### src/rtl/ram_loader.sv
`timescale 1ns/1ps
// ram_loader
//   Fills a synchronous 32-bit RAM from a byte stream, then verifies it.
//   Every four accepted bytes are packed MSB first into one word. WORDS words
//   go to RAM addresses 0..WORDS-1. The loader then reads every word back and
//   compares the read-back sum with the sum of the written words.
//
// Ports
//   clk, rst      rising-edge clock; asynchronous active-high reset
//   start         one-cycle run request, honoured only in IDLE
//   byte_in       stream data byte
//   byte_valid    byte_in carries data this cycle
//   byte_ready    loader can take a byte this cycle
//   ram_ena       RAM enable (WRITE and RD_ISSUE only)
//   ram_wena      RAM write enable (1 = write, 0 = read)
//   ram_addr      RAM address; holds its last value while ram_ena=0
//   ram_wdata     RAM write data; holds its last value outside WRITE
//   ram_rdata     RAM read data, valid the cycle after a read is issued
//   busy          high from the cycle after start is accepted until done
//   done          level, set when a run completes, cleared by the next start
//   error         valid while done=1: read-back sum differs from write sum
//   checksum      32-bit wrapping sum of the written words
//
// Stream handshake: a byte moves on a rising edge where byte_valid and
// byte_ready are both 1. byte_ready depends only on the FSM state, never on
// byte_valid, and byte_valid may drop at any cycle without losing data.
//
// The FSM state register (state_q) is left visible for checkers to bind to.

module ram_loader #(
  parameter int ADDR_W = 5,
  parameter int WORDS  = 32
) (
  input  logic              clk,
  input  logic              rst,
  input  logic              start,
  input  logic [7:0]        byte_in,
  input  logic              byte_valid,
  output logic              byte_ready,
  output logic              ram_ena,
  output logic              ram_wena,
  output logic [ADDR_W-1:0] ram_addr,
  output logic [31:0]       ram_wdata,
  input  logic [31:0]       ram_rdata,
  output logic              busy,
  output logic              done,
  output logic              error,
  output logic [31:0]       checksum
);

  localparam logic [ADDR_W-1:0] LAST_IDX = ADDR_W'(WORDS - 1);

  typedef enum logic [2:0] {
    S_IDLE     = 3'd0,
    S_LOAD     = 3'd1,
    S_WRITE    = 3'd2,
    S_RD_ISSUE = 3'd3,
    S_RD_CAPT  = 3'd4,
    S_FINISH   = 3'd5
  } state_t;

  state_t            state_q;
  state_t            state_d;
  logic [ADDR_W-1:0] idx_q;
  logic [1:0]        cnt_q;
  logic [31:0]       word_q;
  logic [31:0]       sum_q;
  logic [31:0]       rsum_q;
  logic [ADDR_W-1:0] addr_q;
  logic [31:0]       wdata_q;
  logic              busy_q;
  logic              done_q;
  logic              error_q;
  logic              last_idx;

  assign last_idx = (idx_q == LAST_IDX);

  // State register
  always_ff @(posedge clk or posedge rst) begin
    if (rst) begin
      state_q <= S_IDLE;
    end else begin
      state_q <= state_d;
    end
  end

  // Next state and RAM / stream strobes
  always_comb begin
    state_d    = state_q;
    byte_ready = 1'b0;
    ram_ena    = 1'b0;
    ram_wena   = 1'b0;
    case (state_q)
      S_IDLE: begin
        if (start) state_d = S_LOAD;
      end
      S_LOAD: begin
        byte_ready = 1'b1;
        if (byte_valid && (cnt_q == 2'd3)) state_d = S_WRITE;
      end
      S_WRITE: begin
        ram_ena  = 1'b1;
        ram_wena = 1'b1;
        state_d  = last_idx ? S_RD_ISSUE : S_LOAD;
      end
      S_RD_ISSUE: begin
        ram_ena = 1'b1;
        state_d = S_RD_CAPT;
      end
      S_RD_CAPT: begin
        state_d = last_idx ? S_FINISH : S_RD_ISSUE;
      end
      S_FINISH: begin
        state_d = S_IDLE;
      end
      default: begin
        state_d = S_IDLE;
      end
    endcase
  end

  // Address and write data show the live index/word only while the RAM is
  // being driven; otherwise they replay the value captured last cycle.
  assign ram_addr  = (state_q == S_WRITE || state_q == S_RD_ISSUE) ? idx_q : addr_q;
  assign ram_wdata = (state_q == S_WRITE) ? word_q : wdata_q;

  // Datapath
  always_ff @(posedge clk or posedge rst) begin
    if (rst) begin
      idx_q   <= '0;
      cnt_q   <= '0;
      word_q  <= '0;
      sum_q   <= '0;
      rsum_q  <= '0;
      addr_q  <= '0;
      wdata_q <= '0;
      busy_q  <= 1'b0;
      done_q  <= 1'b0;
      error_q <= 1'b0;
    end else begin
      addr_q  <= ram_addr;
      wdata_q <= ram_wdata;
      case (state_q)
        S_IDLE: begin
          if (start) begin
            idx_q   <= '0;
            cnt_q   <= '0;
            sum_q   <= '0;
            rsum_q  <= '0;
            busy_q  <= 1'b1;
            done_q  <= 1'b0;
            error_q <= 1'b0;
          end
        end
        S_LOAD: begin
          if (byte_valid) begin
            // Shift left so the first byte ends up in bits [31:24].
            word_q <= {word_q[23:0], byte_in};
            cnt_q  <= cnt_q + 2'd1;
          end
        end
        S_WRITE: begin
          sum_q <= sum_q + word_q;
          idx_q <= last_idx ? '0 : idx_q + ADDR_W'(1);
        end
        S_RD_CAPT: begin
          rsum_q <= rsum_q + ram_rdata;
          if (!last_idx) idx_q <= idx_q + ADDR_W'(1);
        end
        S_FINISH: begin
          error_q <= (rsum_q != sum_q);
          done_q  <= 1'b1;
          busy_q  <= 1'b0;
        end
        default: begin
        end
      endcase
    end
  end

  assign busy     = busy_q;
  assign done     = done_q;
  assign error    = error_q;
  assign checksum = sum_q;

endmodule

### config.mk
export PLATFORM = asap7
export DESIGN_NAME = ram_loader
export DESIGN_NICKNAME = d
export VERILOG_FILES = /design/src/rtl/ram_loader.sv
export SDC_FILE = /design/constraint.sdc
export NUM_CORES = 1
export LEC_CHECK = 0
export BUFFER_PORTS_ARGS = -buffer_cell BUFx4_ASAP7_75t_R
export CAP_MARGIN = 20
export CORE_ASPECT_RATIO = 2
export CORE_UTILIZATION = 39
export CORNER = WC
export CTS_BUF_LIST = BUFx8_ASAP7_75t_R
export DETAILED_ROUTE_END_ITERATION = 8
export GPL_TIMING_DRIVEN = 0
export PLACE_DENSITY = 0.58
export SETUP_SLACK_MARGIN = 50.0
export SYNTH_ARGS = -nofsm -noshare
export SYNTH_HDL_FRONTEND = slang
export SYNTH_SLANG_ARGS = --single-unit
### constraint.sdc
# times in ps, capacitances in fF
create_clock -name clk -period 1564 [get_ports clk]
set_clock_uncertainty 15 [all_clocks]
set_input_delay 78.2 -clock clk [delete_from_list [all_inputs] [get_ports clk]]
set_output_delay 78.2 -clock clk [all_outputs]
set_load 3 [all_outputs]
# Yosys cells after proc, flatten, opt, wreduce, memory -nomap -nowiden
# Index checks and enable logic that the tools add are counted.
dict set report totals {
  output_inout_bits 75
  ff_bits 146
  elab_cells 68
  in_bits 44
}
dict set report classes {
  n_reduce_logical 16
  eq_ne 12
  addsub 4
  muxes 25
}
# cell n
set op_table {}
lappend op_table {{$pmux 32 s2} 2}
lappend op_table {{$add 32x32->32} 2}
lappend op_table {{$mux 32} 2}
lappend op_table {{$ne 32x32->1} 1}
lappend op_table {{$mux 5} 4}
lappend op_table {{$pmux 3 s5} 1}
lappend op_table {{$pmux 5 s3} 1}
lappend op_table {{$reduce_and 2->1} 5}
lappend op_table {{$mux 3} 3}
lappend op_table {{$ne 2x2->1 const B} 4}
lappend op_table {{$reduce_bool 2->1} 4}
lappend op_table {{$eq 3x2->1 const B} 2}
lappend op_table {{$eq 3x3->1 const B} 2}
lappend op_table {{$mux 2} 3}
lappend op_table {{$pmux 1 s2} 3}
lappend op_table {{$reduce_and 3->1} 2}
lappend op_table {{$add 5x1->5 const B} 1}
lappend op_table {{$eq 5x5->1 const B} 1}
lappend op_table {{$mux 1} 5}
lappend op_table {{$pmux 2 s2} 1}
lappend op_table {{$eq 3x1->1 const B} 1}
lappend op_table {{$logic_not 3->1} 1}
lappend op_table {{$reduce_bool 3->1} 1}
lappend op_table {{$add 2x1->2 const B} 1}
lappend op_table {{4 further kinds} 4}

# Depth between registers and ports, before layout
# Gate-level depths: netlist of run 1.
dict set report logic_depth {
  depth_word 4
  ltp_mapped 13
}

# Worst setup path after synthesis of run 1
# No wires, ideal clock.
dict set report synth_path {
  kind {flip-flop to flip-flop}
  from {reg sum_q[1] (netlist: checksum[1])}
  to {reg sum_q[30] (netlist: checksum[30])}
  path_buffers 0
  period_less_slack_ps 665.8
  arrival_time_ps 613.2
  path_stages_with_launch 13
  t_required_ps 1511.4
  slack_ps 898.2
  path_cell_list {DFFASRHQNx1 -> INVx1 -> FAx1 -> MAJx2 -> OAI21x1 -> AOI211x1 -> OA21x2 -> OA31x2 -> OA21x2 -> OA31x2 -> XOR2x2 -> OA21x2 -> OAI21x1}
}
dict set report synth_between {
  elab_chain_cells 2
}
# item line
set synth_lines {}
lappend synth_lines {{start, declared} 67} ;# logic [31:0] sum_q;
lappend synth_lines {{start signal, assigned} 163} ;# sum_q <= sum_q + word_q;
lappend synth_lines {{$add 32x32->32} 163}
lappend synth_lines {{$pmux 32 s2} 143} ;# case (state_q)
# No other way between the ends.
# A chain may end at the register's enable or synchronous reset.

# Final worst setup path of run 1
dict set report layout_path {
  from {reg state_q[0]}
  to {out ram_wdata[30]}
}
dict set report layout_between {
  elab_chain_cells 2
}
# item line
set layout_lines {}
lappend layout_lines {{start, declared} 62} ;# state_t state_q;
lappend layout_lines {{start signal, assigned} 83} ;# state_q <= state_d;
lappend layout_lines {{$eq 3x2->1} 125} ;# assign ram_wdata = (state_q == S_WRITE) ? word_q : wdata_q;
lappend layout_lines {{$mux 32} 125}
lappend layout_lines {{end, declared} 43} ;# output logic [31:0] ram_wdata,
# No other way between the ends.

==> metrics.cfg, run 1 <==
[worst_setup_path]
path_class = reg2out
cp_common_cell = BUFx2
start_kind = register
crit_required_ps = 1471
cp-end-kind = output pin
crit_family = buffers and inverters
crit_buf_inv = 7
max_stage_delay_ps = 82
cp_slowest_cell = DFFASRHQNx1
crit_fanout = 10
r2r-start = rsum_q[0]
r2r_cells = 13
reg2reg_slack_ps = 852
crit_chain = BUFx2 > INVx1 > OR3x1 > BUFx2 > INVx1 > BUFx2 > BUFx2 > AND2x2 > AOI21x1 > BUFx4
worst_ep_arrival_time_ps = 714
r2r-end = rsum_q[30]

[global_routing]
overflow = 0
grt_pass1_wl_mm = 6.48
gr-usage-all-layers_pct = 9.81
grt_pass1_vias = 11700
grt_max_degree = 39

[cts]
htreeDepth = 4
cts_sinks = 146
cts.path.max_buffers = 2
path_clk_slew_ps = 25
cts_setup_buffers = 0
cts_tree = done
clock_latency_ps = 95
numCtsBuffers = 17
root_buffer = BUFx8

[timing]
slew_headroom_pct = 53.2
maxSlewViolCount = 0
hold_viol_final = 0
finalWorstSetupSlack_ps = 757
tightestPinTransition_ps = 150
fin_crit_sh_pct = 51.6
fmax_ghz = 1.24
finalSetupViolCount = 0
fin_tns_setup_ps = 0
fin_crit_ps = 807
rsz0062_at_grt = no

[place]
post-place-ws_ps = 857
port_buffers = 114
hpwl_mm = 3.53
routabilityCongestion = 0.573

[synthesis]
syn_area_um2 = 172
avgSynthCellArea_um2 = 0.134
synthAdderAreaFrac_pct = 4.43
synth_compound_area_share_pct = 25.2
synth_flop_cell = DFFASRHQNx1
yosysUniqueCellTypes = 42
yosys_warnings = 1
yosysSeqAreaShare_pct = 32.1
yosys.area_share.simple_pct = 18.8
synthXorXnorAreaFrac_pct = 12.3
synth-async-reset-ratio_pct = 100
synthCells = 1289
synth_comb_area_leader = compound AO/OA/AOI/OAI gates
ys_seq_elements = 146

[power_and_ir_drop]
p_leak_nw = 2290
internal_power_w = 0.000434
seqPwrFrac_pct = 20.3
irDropWorstVdd_mv = 1.13
power_switching_w = 0.000314
swShare_pct = 41.8
p_clk_share_pct = 9.7
powerDensity_nw_per_um2 = 3700
comb_power_share_pct = 70.0

[worst_hold_path]
worstHoldEndpoint = word_q[7]
whs_path_depth = 2
hold_class = in2reg
min_from = byte_in[7]

[routing]
vias = 12500
drt_iter0_drc = 197
drc_errors = 0
viasPerCell = 6.94
drt-total-wl_mm = 4.28
m2_length_mm = 1.43
wl_m4_um = 228
dr_wl_m3_mm = 2.53
postRouteAntennaNets = 0
wl_per_cell_um = 2.37
dr.pass1.iters = 4

[finish]
layout-drive-gt1-share_pct = 43.0
syn_to_final_growth_pct = 17.6
multi_input_area_um2 = 105
num-fill-cells = 2415
n_antenna_cell = 0
nNetsFinal = 1618
mostFrequentLayoutCells = DFFASRHQNx1, TIEHIx1, BUFx4, INVx1, AND2x2
regArea_um2 = 55.3

[floorplanning]
die_y_um = 31.7
io_pins = 119
fp.dieW_um = 16.9
die_area_um2 = 535
start_util_pct = 39.6
rows = 109
core_area_um2 = 435

[outcome]
status = complete, no violations

[flow_run]
drv_cap = 0

-- logic make-up after synthesis --
kind of cell | Yosys count
buffers and inverters | 207
other | 1
AND/OR/NAND/NOR | 357
adder cells (fa/ha/maj) | 57
XOR/XNOR | 131
AO/OA/AOI/OAI | 390
flip-flops | 146
-- stage by stage --
step	utilization [%]	instances	power, W	hold WS, ps	cell area, um2
finish	46.5	1802	0.000751	13.3	203
global route	46.5	1802	0.000780	5.49	203
CTS	46.5	1802	0.000754	7.76	203
detailed placement	45.4	1770	0.000680	64.4	198
global placement	45.1	1766	0.000677	64.0	197
floorplan	-	1434	0.000586	65.2	179
-- worst reg2reg max path, stage delays in order, from the launching register on --
cell and delay (ps):
DFFASRHQNx1 107, INVx1 32, AND2x2 40, FAx1 42, INVx1 26, MAJx2 46
MAJx2 48, AO21x1 46, AO21x1 61, AO31x2 41, AO32x1 54, AO21x1 42
OA211x2 56, OR3x1 45
-- cell usage after synthesis, drive strengths merged (8+ instances only) --
master / instances / area (um2)
AO221: 10 / 1.47
BUF: 96 / 7.35
XNOR2: 66 / 10.7
AO21: 103 / 9.05
OAI21: 64 / 7.46
AO32: 8 / 0.933
AOI21: 62 / 7.23
OR4: 9 / 0.919
MAJ: 55 / 7.22
OA21: 80 / 8.16
AND3: 56 / 4.90
OR3: 27 / 2.36
NAND2: 71 / 6.21
NOR2: 17 / 1.49
OA211: 25 / 2.92
INV: 111 / 4.90
AO22: 13 / 1.71
OR2: 35 / 3.06
AND4: 21 / 2.14
DFFASRHQN: 146 / 55.3
AND2: 107 / 9.36
XOR2: 65 / 10.5
-- repair_timing --
item / CTS / global route
hold buffers: 1 / 0
resized for setup: 0 / 0
setup endpoints to repair: 0 / 0
endpoints found under the hold margin: 18 / 0
-- registers in the layout, indices dropped and copies added, names as in the netlist --
register / cells
checksum: 32
rsum_q: 32
wdata_q: 32
word_q: 32
addr_q: 5
idx_q: 5
state_q: 3
cnt_q: 2
busy: 1
done: 1
error: 1
-- power groups by stage --
stage | logic (W) | clock network, W | registers, W
CTS | 0.000527 | 0.0000747 | 0.000152
detailed placement | 0.000526 | 0 | 0.000154
global route | 0.000548 | 0.0000774 | 0.000155
finish | 0.000525 | 0.0000730 | 0.000152
global placement | 0.000522 | 0 | 0.000155
floorplan | 0.000435 | 0 | 0.000151
-- worst max path at each step --
stage / from / endpoint / slack, ps / cells after the start
after floorplan: rst / addr_q[0] / 773 / 1
after global placement: rst / checksum[28] / 487 / 2
after detailed placement: rsum_q[0] / rsum_q[30] / 857 / 13
after CTS: state_q[0] / ram_wdata[30] / 749 / 10
after global routing: state_q[0] / ram_wdata[30] / 723 / 10
final: state_q[0] / ram_wdata[30] / 757 / 10
-- cell type report --
cell class | count | area share (%)
multi-input combinational | 935 | 51.6
sequential | 146 | 27.3
timing repair buffer | 119 | 6.41
buffer | 96 | 3.63
tie | 146 | 3.15
tap | 218 | 3.14
inverter | 111 | 2.44
clock buffer | 23 | 1.99
clock inverter | 8 | 0.309
-- per-layer routing --
| layer | vias up | part of all wire, % | GRT usage, % |
|---|---|---|---|
| M7 | - | 0 | 0 |
| M6 | 0 | 0 | 0 |
| M5 | 0 | 2.0 | 1.93 |
| M4 | 67 | 5.3 | 1.90 |
| M3 | 469 | 59 | 24.3 |
| M2 | 7192 | 33 | 18.5 |
| M1 | 4780 | - | - |
(Power assumes the default switching activity.)
==> run 2, diff against run 1 <==
--- a/config.mk
+++ b/config.mk
@@ -13,7 +13,7 @@
 export CTS_BUF_LIST = BUFx8_ASAP7_75t_R
 export DETAILED_ROUTE_END_ITERATION = 8
 export GPL_TIMING_DRIVEN = 0
-export PLACE_DENSITY = 0.58
+export PLACE_DENSITY = 0.6
 export SETUP_SLACK_MARGIN = 50.0
 export SYNTH_ARGS = -nofsm -noshare
 export SYNTH_HDL_FRONTEND = slang
==> constraint.sdc (replaced) <==
# times in ps, capacitances in fF
create_clock -name clk -period 702 [get_ports clk]
set_clock_uncertainty 15 [all_clocks]
set_input_delay 35.1 -clock clk [delete_from_list [all_inputs] [get_ports clk]]
set_output_delay 35.1 -clock clk [all_outputs]
set_load 3 [all_outputs]
==> metrics.cfg, run 2 (same netlist as run 1, synthesis figures left out) <==
[outcome]
status = complete, no violations

[worst_setup_path]
crit_start = rsum_q[0]
cp_slowest_cell = DFFASRHQNx1
worst_ep_arrival_time_ps = 726  ; +12 ps
path_class = reg2reg
r2r-start = rsum_q[0]
crit_fanout = 3  ; -7
crit_buf_inv = 2  ; -5
cp-end-kind = register
max_stage_delay_ps = 93  ; +11 ps
crit_required_ps = 771  ; -700 ps
start_kind = register
crit_chain = INVx1 > AND2x2 > FAx1 > INVx1 > MAJx2 > MAJx2 > AO21x2 > AO21x2 > AO31x2 > AO32x1 > AO21x1 > OA211x2 > OR3x1
crit_family = compound AO/OA/AOI/OAI gates

[timing]
finalWorstSetupSlack_ps = 44.9  ; -712 ps
hold_slack_ps = 6.15  ; -7.19 ps
fin_crit_sh_pct = 93.6
finalSetupViolCount = 0  ; unchanged
hold_viol_final = 0  ; unchanged
fin_crit_ps = 657
rsz0062_at_grt = yes
fmax_ghz = 1.52
tightestPinTransition_ps = 151  ; +1.31 ps
fin_tns_setup_ps = 0  ; unchanged
maxSlewViolCount = 0  ; unchanged
slew_headroom_pct = 52.8  ; -0.41 points

[place]
routabilityCongestion = 0.581  ; +1.4%
port_buffers = 114  ; unchanged
hpwl_mm = 3.51  ; -0.49%
post-place-ws_ps = -10.3  ; -867 ps

[routing]
wl_per_cell_um = 2.32  ; -2.1%
postRouteAntennaNets = 0  ; unchanged
wl_m4_um = 232  ; +1.8%
m2_length_mm = 1.44  ; +0.49%
viasPerCell = 6.90  ; -0.55%
drt_iter0_drc = 267  ; +36%
dr_wl_m3_mm = 2.55  ; +0.71%
drt-total-wl_mm = 4.30  ; +0.61%
vias = 12800  ; +2.2%
dr.pass1.iters = 4  ; unchanged
drc_errors = 0  ; unchanged

[cts]
cts_tree = done
clock_latency_ps = 94  ; about the same
numCtsBuffers = 17  ; unchanged
cts.path.max_buffers = 2  ; unchanged
path_clk_slew_ps = 27  ; +2 ps
htreeDepth = 4  ; unchanged
cts_sinks = 146  ; unchanged
root_buffer = BUFx8

[power_and_ir_drop]
power_switching_w = 0.000714  ; +130%
internal_power_w = 0.000974  ; +120%
irDropWorstVdd_mv = 2.41  ; +110%
swShare_pct = 42.2  ; +0.42 points
p_clk_share_pct = 9.3  ; -0.4 points
powerDensity_nw_per_um2 = 8180  ; +120%
comb_power_share_pct = 70.8  ; +0.8 points
seqPwrFrac_pct = 19.9  ; -0.4 points
p_leak_nw = 2360  ; +3.0%

[floorplanning]
start_util_pct = 39.6  ; unchanged
die_y_um = 31.7  ; unchanged
io_pins = 119  ; unchanged
fp.dieW_um = 16.9  ; unchanged
core_area_um2 = 435  ; unchanged
rows = 109  ; unchanged
die_area_um2 = 535  ; unchanged

[finish]
mostFrequentLayoutCells = DFFASRHQNx1, TIEHIx1, BUFx2, BUFx4, AND2x2
nNetsFinal = 1667  ; +3.0%
syn_to_final_growth_pct = 19.9
layout-drive-gt1-share_pct = 45.1  ; +2.1 points
n_antenna_cell = 0  ; unchanged

[worst_hold_path]
min_from = ram_rdata[31]
hold_class = in2reg

[global_routing]
grt_max_degree = 53  ; +36%
grt_pass1_vias = 12000  ; +2.3%
grt_pass1_wl_mm = 6.55  ; +1.1%
gr-usage-all-layers_pct = 9.85  ; +0.036 points
overflow = 0  ; unchanged

[flow_run]
drv_cap = 0  ; unchanged

==> run 2: path summary, 6_finish.rpt <==
kind	end	slack (ps)	cells past startpoint
worst max-delay path	rsum_q[30]	45	13
worst min-delay path	rsum_q[31]	6	4
worst max register to register	rsum_q[30]	45	13
worst min register to register	wdata_q[18]	63	1
max in group asynchronous	state_q[2]	515	5
min in group asynchronous	wdata_q[22]	14	4
==> run 2: metal layers <==
layer  GRT usage, %  vias up  part of all wire (%)
M7                0        -                     0
M6                0        0                     0
M5             2.03        0                   1.9
M4             1.57       72                   5.4
M3             24.4      531                    59
M2             18.8     7294                    33
M1                -     4881                     -
==> run 2: power by group through the flow <==
stage / Sequential, W / Combinational (W) / Clock (W)
after detailed placement: 0.000344 / 0.00117 / 0
after floorplan: 0.000336 / 0.000967 / 0
after global routing: 0.000341 / 0.00125 / 0.000166
after CTS: 0.000337 / 0.00119 / 0.000160
after global placement: 0.000343 / 0.00116 / 0
final: 0.000336 / 0.00120 / 0.000158
==> run 2: layout make-up <==
type	count	area, um2
Fill cell	2400	229
Inverter	111	5.04
Tap cell	218	6.36
Buffer	96	7.57
Multi-Input combinational cell	935	105
Clock inverter	13	1.69
Timing Repair Buffer	168	16.3
Sequential cell	146	55.3
Clock buffer	18	3.15
Tie cell	146	6.39
==> run 2: per-stage QoR <==
step / total power (W) / cells / area [um2] / util (%)
after floorplan: 0.00130 / 1434 / 179 / -
after global placement: 0.00150 / 1766 / 197 / 45.1
after detailed placement: 0.00151 / 1768 / 198 / 45.4
after CTS: 0.00168 / 1835 / 205 / 47.1
after global routing: 0.00176 / 1851 / 207 / 47.4
final: 0.00169 / 1851 / 207 / 47.4
==> run 2: worst min-delay path, cell delays in order <==
cell and delay [ps]:
BUFx4 36, OAI21x1 15, NAND2x1 13, AO221x1 36
==> run 2: timing repair <==
action / in CTS / in global routing
setup buffers: 12 / 16
pin swaps: 16 / 20
setup endpoints to repair: 42 / 28
gates resized for setup: 13 / 4
endpoints found under the hold margin: 53 / 0
hold buffers: 24 / 0
==> run 3, diff against run 2 <==
--- a/config.mk
+++ b/config.mk
@@ -13,7 +13,7 @@
 export CTS_BUF_LIST = BUFx8_ASAP7_75t_R
 export DETAILED_ROUTE_END_ITERATION = 8
 export GPL_TIMING_DRIVEN = 0
-export PLACE_DENSITY = 0.6
+export PLACE_DENSITY_LB_ADDON = 0.05
 export SETUP_SLACK_MARGIN = 50.0
 export SYNTH_ARGS = -nofsm -noshare
 export SYNTH_HDL_FRONTEND = slang
==> metrics.cfg, run 3 (same netlist as run 1, synthesis figures left out) <==
[worst_setup_path]
crit_chain = INVx1 > AND2x2 > FAx1 > INVx1 > MAJx2 > MAJx2 > AO21x1 > AO21x2 > AO31x2 > AO32x1 > AO21x1 > OA211x2 > OR3x1
max_stage_delay_ps = 89  ; -4 ps
path_class = reg2reg
crit_required_ps = 773  ; +2 ps
start_kind = register
crit_fanout = 3  ; unchanged
worst_ep_arrival_time_ps = 722  ; -3 ps
crit_family = compound AO/OA/AOI/OAI gates
crit_buf_inv = 2  ; unchanged
cp_slowest_cell = DFFASRHQNx1
cp-end-kind = register

[timing]
fin_tns_setup_ps = 0  ; unchanged
fmax_ghz = 1.53  ; +0.82%
finalSetupViolCount = 0  ; unchanged
tightestPinTransition_ps = 145  ; -5.69 ps
fin_crit_ps = 652  ; -5.35 ps
hold_viol_final = 0  ; unchanged
finalWorstSetupSlack_ps = 50.2  ; +5.35 ps
maxSlewViolCount = 0  ; unchanged
slew_headroom_pct = 54.6  ; +1.8 points
fin_crit_sh_pct = 92.8  ; -0.76 points
rsz0062_at_grt = yes

[global_routing]
grt_pass1_wl_mm = 6.54  ; about the same
grt_pass1_vias = 11900  ; -0.83%
overflow = 0  ; unchanged
gr-usage-all-layers_pct = 9.92  ; +0.076 points
grt_max_degree = 49  ; -7.5%

[cts]
clock_latency_ps = 97  ; +2 ps
htreeDepth = 4  ; unchanged
root_buffer = BUFx8
numCtsBuffers = 17  ; unchanged
cts_tree = done
cts.path.max_buffers = 2  ; unchanged
path_clk_slew_ps = 27  ; about the same
cts_sinks = 146  ; unchanged

[floorplanning]
fp.dieW_um = 16.9  ; unchanged
start_util_pct = 39.6  ; unchanged
rows = 109  ; unchanged
die_y_um = 31.7  ; unchanged
die_area_um2 = 535  ; unchanged
core_area_um2 = 435  ; unchanged
io_pins = 119  ; unchanged

[routing]
drt-total-wl_mm = 4.38  ; +1.7%
m2_length_mm = 1.49  ; +3.6%
postRouteAntennaNets = 0  ; unchanged
dr_wl_m3_mm = 2.60  ; +2.0%
dr.pass1.iters = 4  ; unchanged
wl_per_cell_um = 2.35  ; +1.3%
vias = 12800  ; -0.16%
top_layer_used = M5
viasPerCell = 6.86  ; -0.59%
drc_errors = 0  ; unchanged
drt_iter0_drc = 169  ; -37%
wl_m4_um = 209  ; -9.9%

[flow_run]
drv_cap = 0  ; unchanged

[finish]
mostFrequentLayoutCells = DFFASRHQNx1, TIEHIx1, BUFx2, BUFx4, AND2x2
fin_util_pct = 47.7  ; +0.31 points
layout-drive-gt1-share_pct = 45.3  ; +0.21 points
syn_to_final_growth_pct = 20.7
nNetsFinal = 1674  ; +0.42%
n_antenna_cell = 0  ; unchanged
num-fill-cells = 2374  ; -1.1%

[place]
port_buffers = 114  ; unchanged
hpwl_mm = 3.57  ; +1.5%
post-place-ws_ps = -5.30  ; +5.05 ps
routabilityCongestion = 0.572  ; -1.5%

[power_and_ir_drop]
irDropWorstVdd_mv = 2.05  ; -15%
powerDensity_nw_per_um2 = 8160  ; -0.27%
p_leak_nw = 2380  ; +0.78%

[worst_hold_path]
hold_class = in2reg

[outcome]
status = complete, no violations

==> run 3: worst min-delay path: cells and delay by family <==
family | cells | cell delay [ps]
buffers and inverters | 1 | 32
XOR/XNOR | 1 | 37
AO/OA/AOI/OAI | 2 | 37
==> run 3: worst paths after layout <==
kind	start	endpoint	slack [ps]	depth (start not counted)
min in group asynchronous	rst	wdata_q[28]	28	5
setup reg to reg	rsum_q[0]	rsum_q[30]	50	13
max in group asynchronous	rst	rsum_q[6]	516	6
setup / recovery	rsum_q[0]	rsum_q[30]	50	13
hold reg to reg	wdata_q[27]	wdata_q[27]	63	1
hold / removal	ram_rdata[23]	rsum_q[23]	7	4
==> run 3: what timing repair did <==
action                                  CTS  global route
hold endpoints to repair                115             0
endpoints found under the setup margin   44            33
resized for setup                        12             7
setup buffers                            15            14
pin swaps                                15            14
hold buffers                             29             0
==> run 3: per-stage QoR <==
step           hold slack [ps]  total power (W)  cells  area (um2)
4_1_cts                  0.371          0.00169   1845         207
5_1_grt                  0.400          0.00176   1859         208
6_report                  7.17          0.00170   1859         208
3_3_place_gp              64.0          0.00151   1766         197
2_1_floorplan             34.9          0.00130   1434         179
3_5_place_dp              46.7          0.00152   1769         198
==> run 3: per-layer routing <==
metal / global-route usage (%) / up-vias
M1: - / 4895
M2: 18.8 / 7333
M3: 24.6 / 455
M4: 1.78 / 74
M5: 2.00 / 0
M6: 0 / 0
M7: 0 / -
==> run 3: report_power, final <==
part	switching (W)	total, W	leakage, nW	internal [W]
combinational	0.000585	0.00120	1950	0.000613
sequential	0.0000493	0.000335	347	0.000286
clock	0.0000868	0.000162	81.8	0.0000748
==> run 3: cell type report <==
type,count,area [um2],area share (%)
clock inverter,15,2.36,1.14
inverter,111,5.06,2.43
tie,146,6.39,3.07
timing repair buffer,175,17.2,8.28
buffer,96,7.58,3.65
clock buffer,17,2.97,1.43
tap,218,6.36,3.06
sequential,146,55.3,26.6
multi-input combinational,935,105,50.3
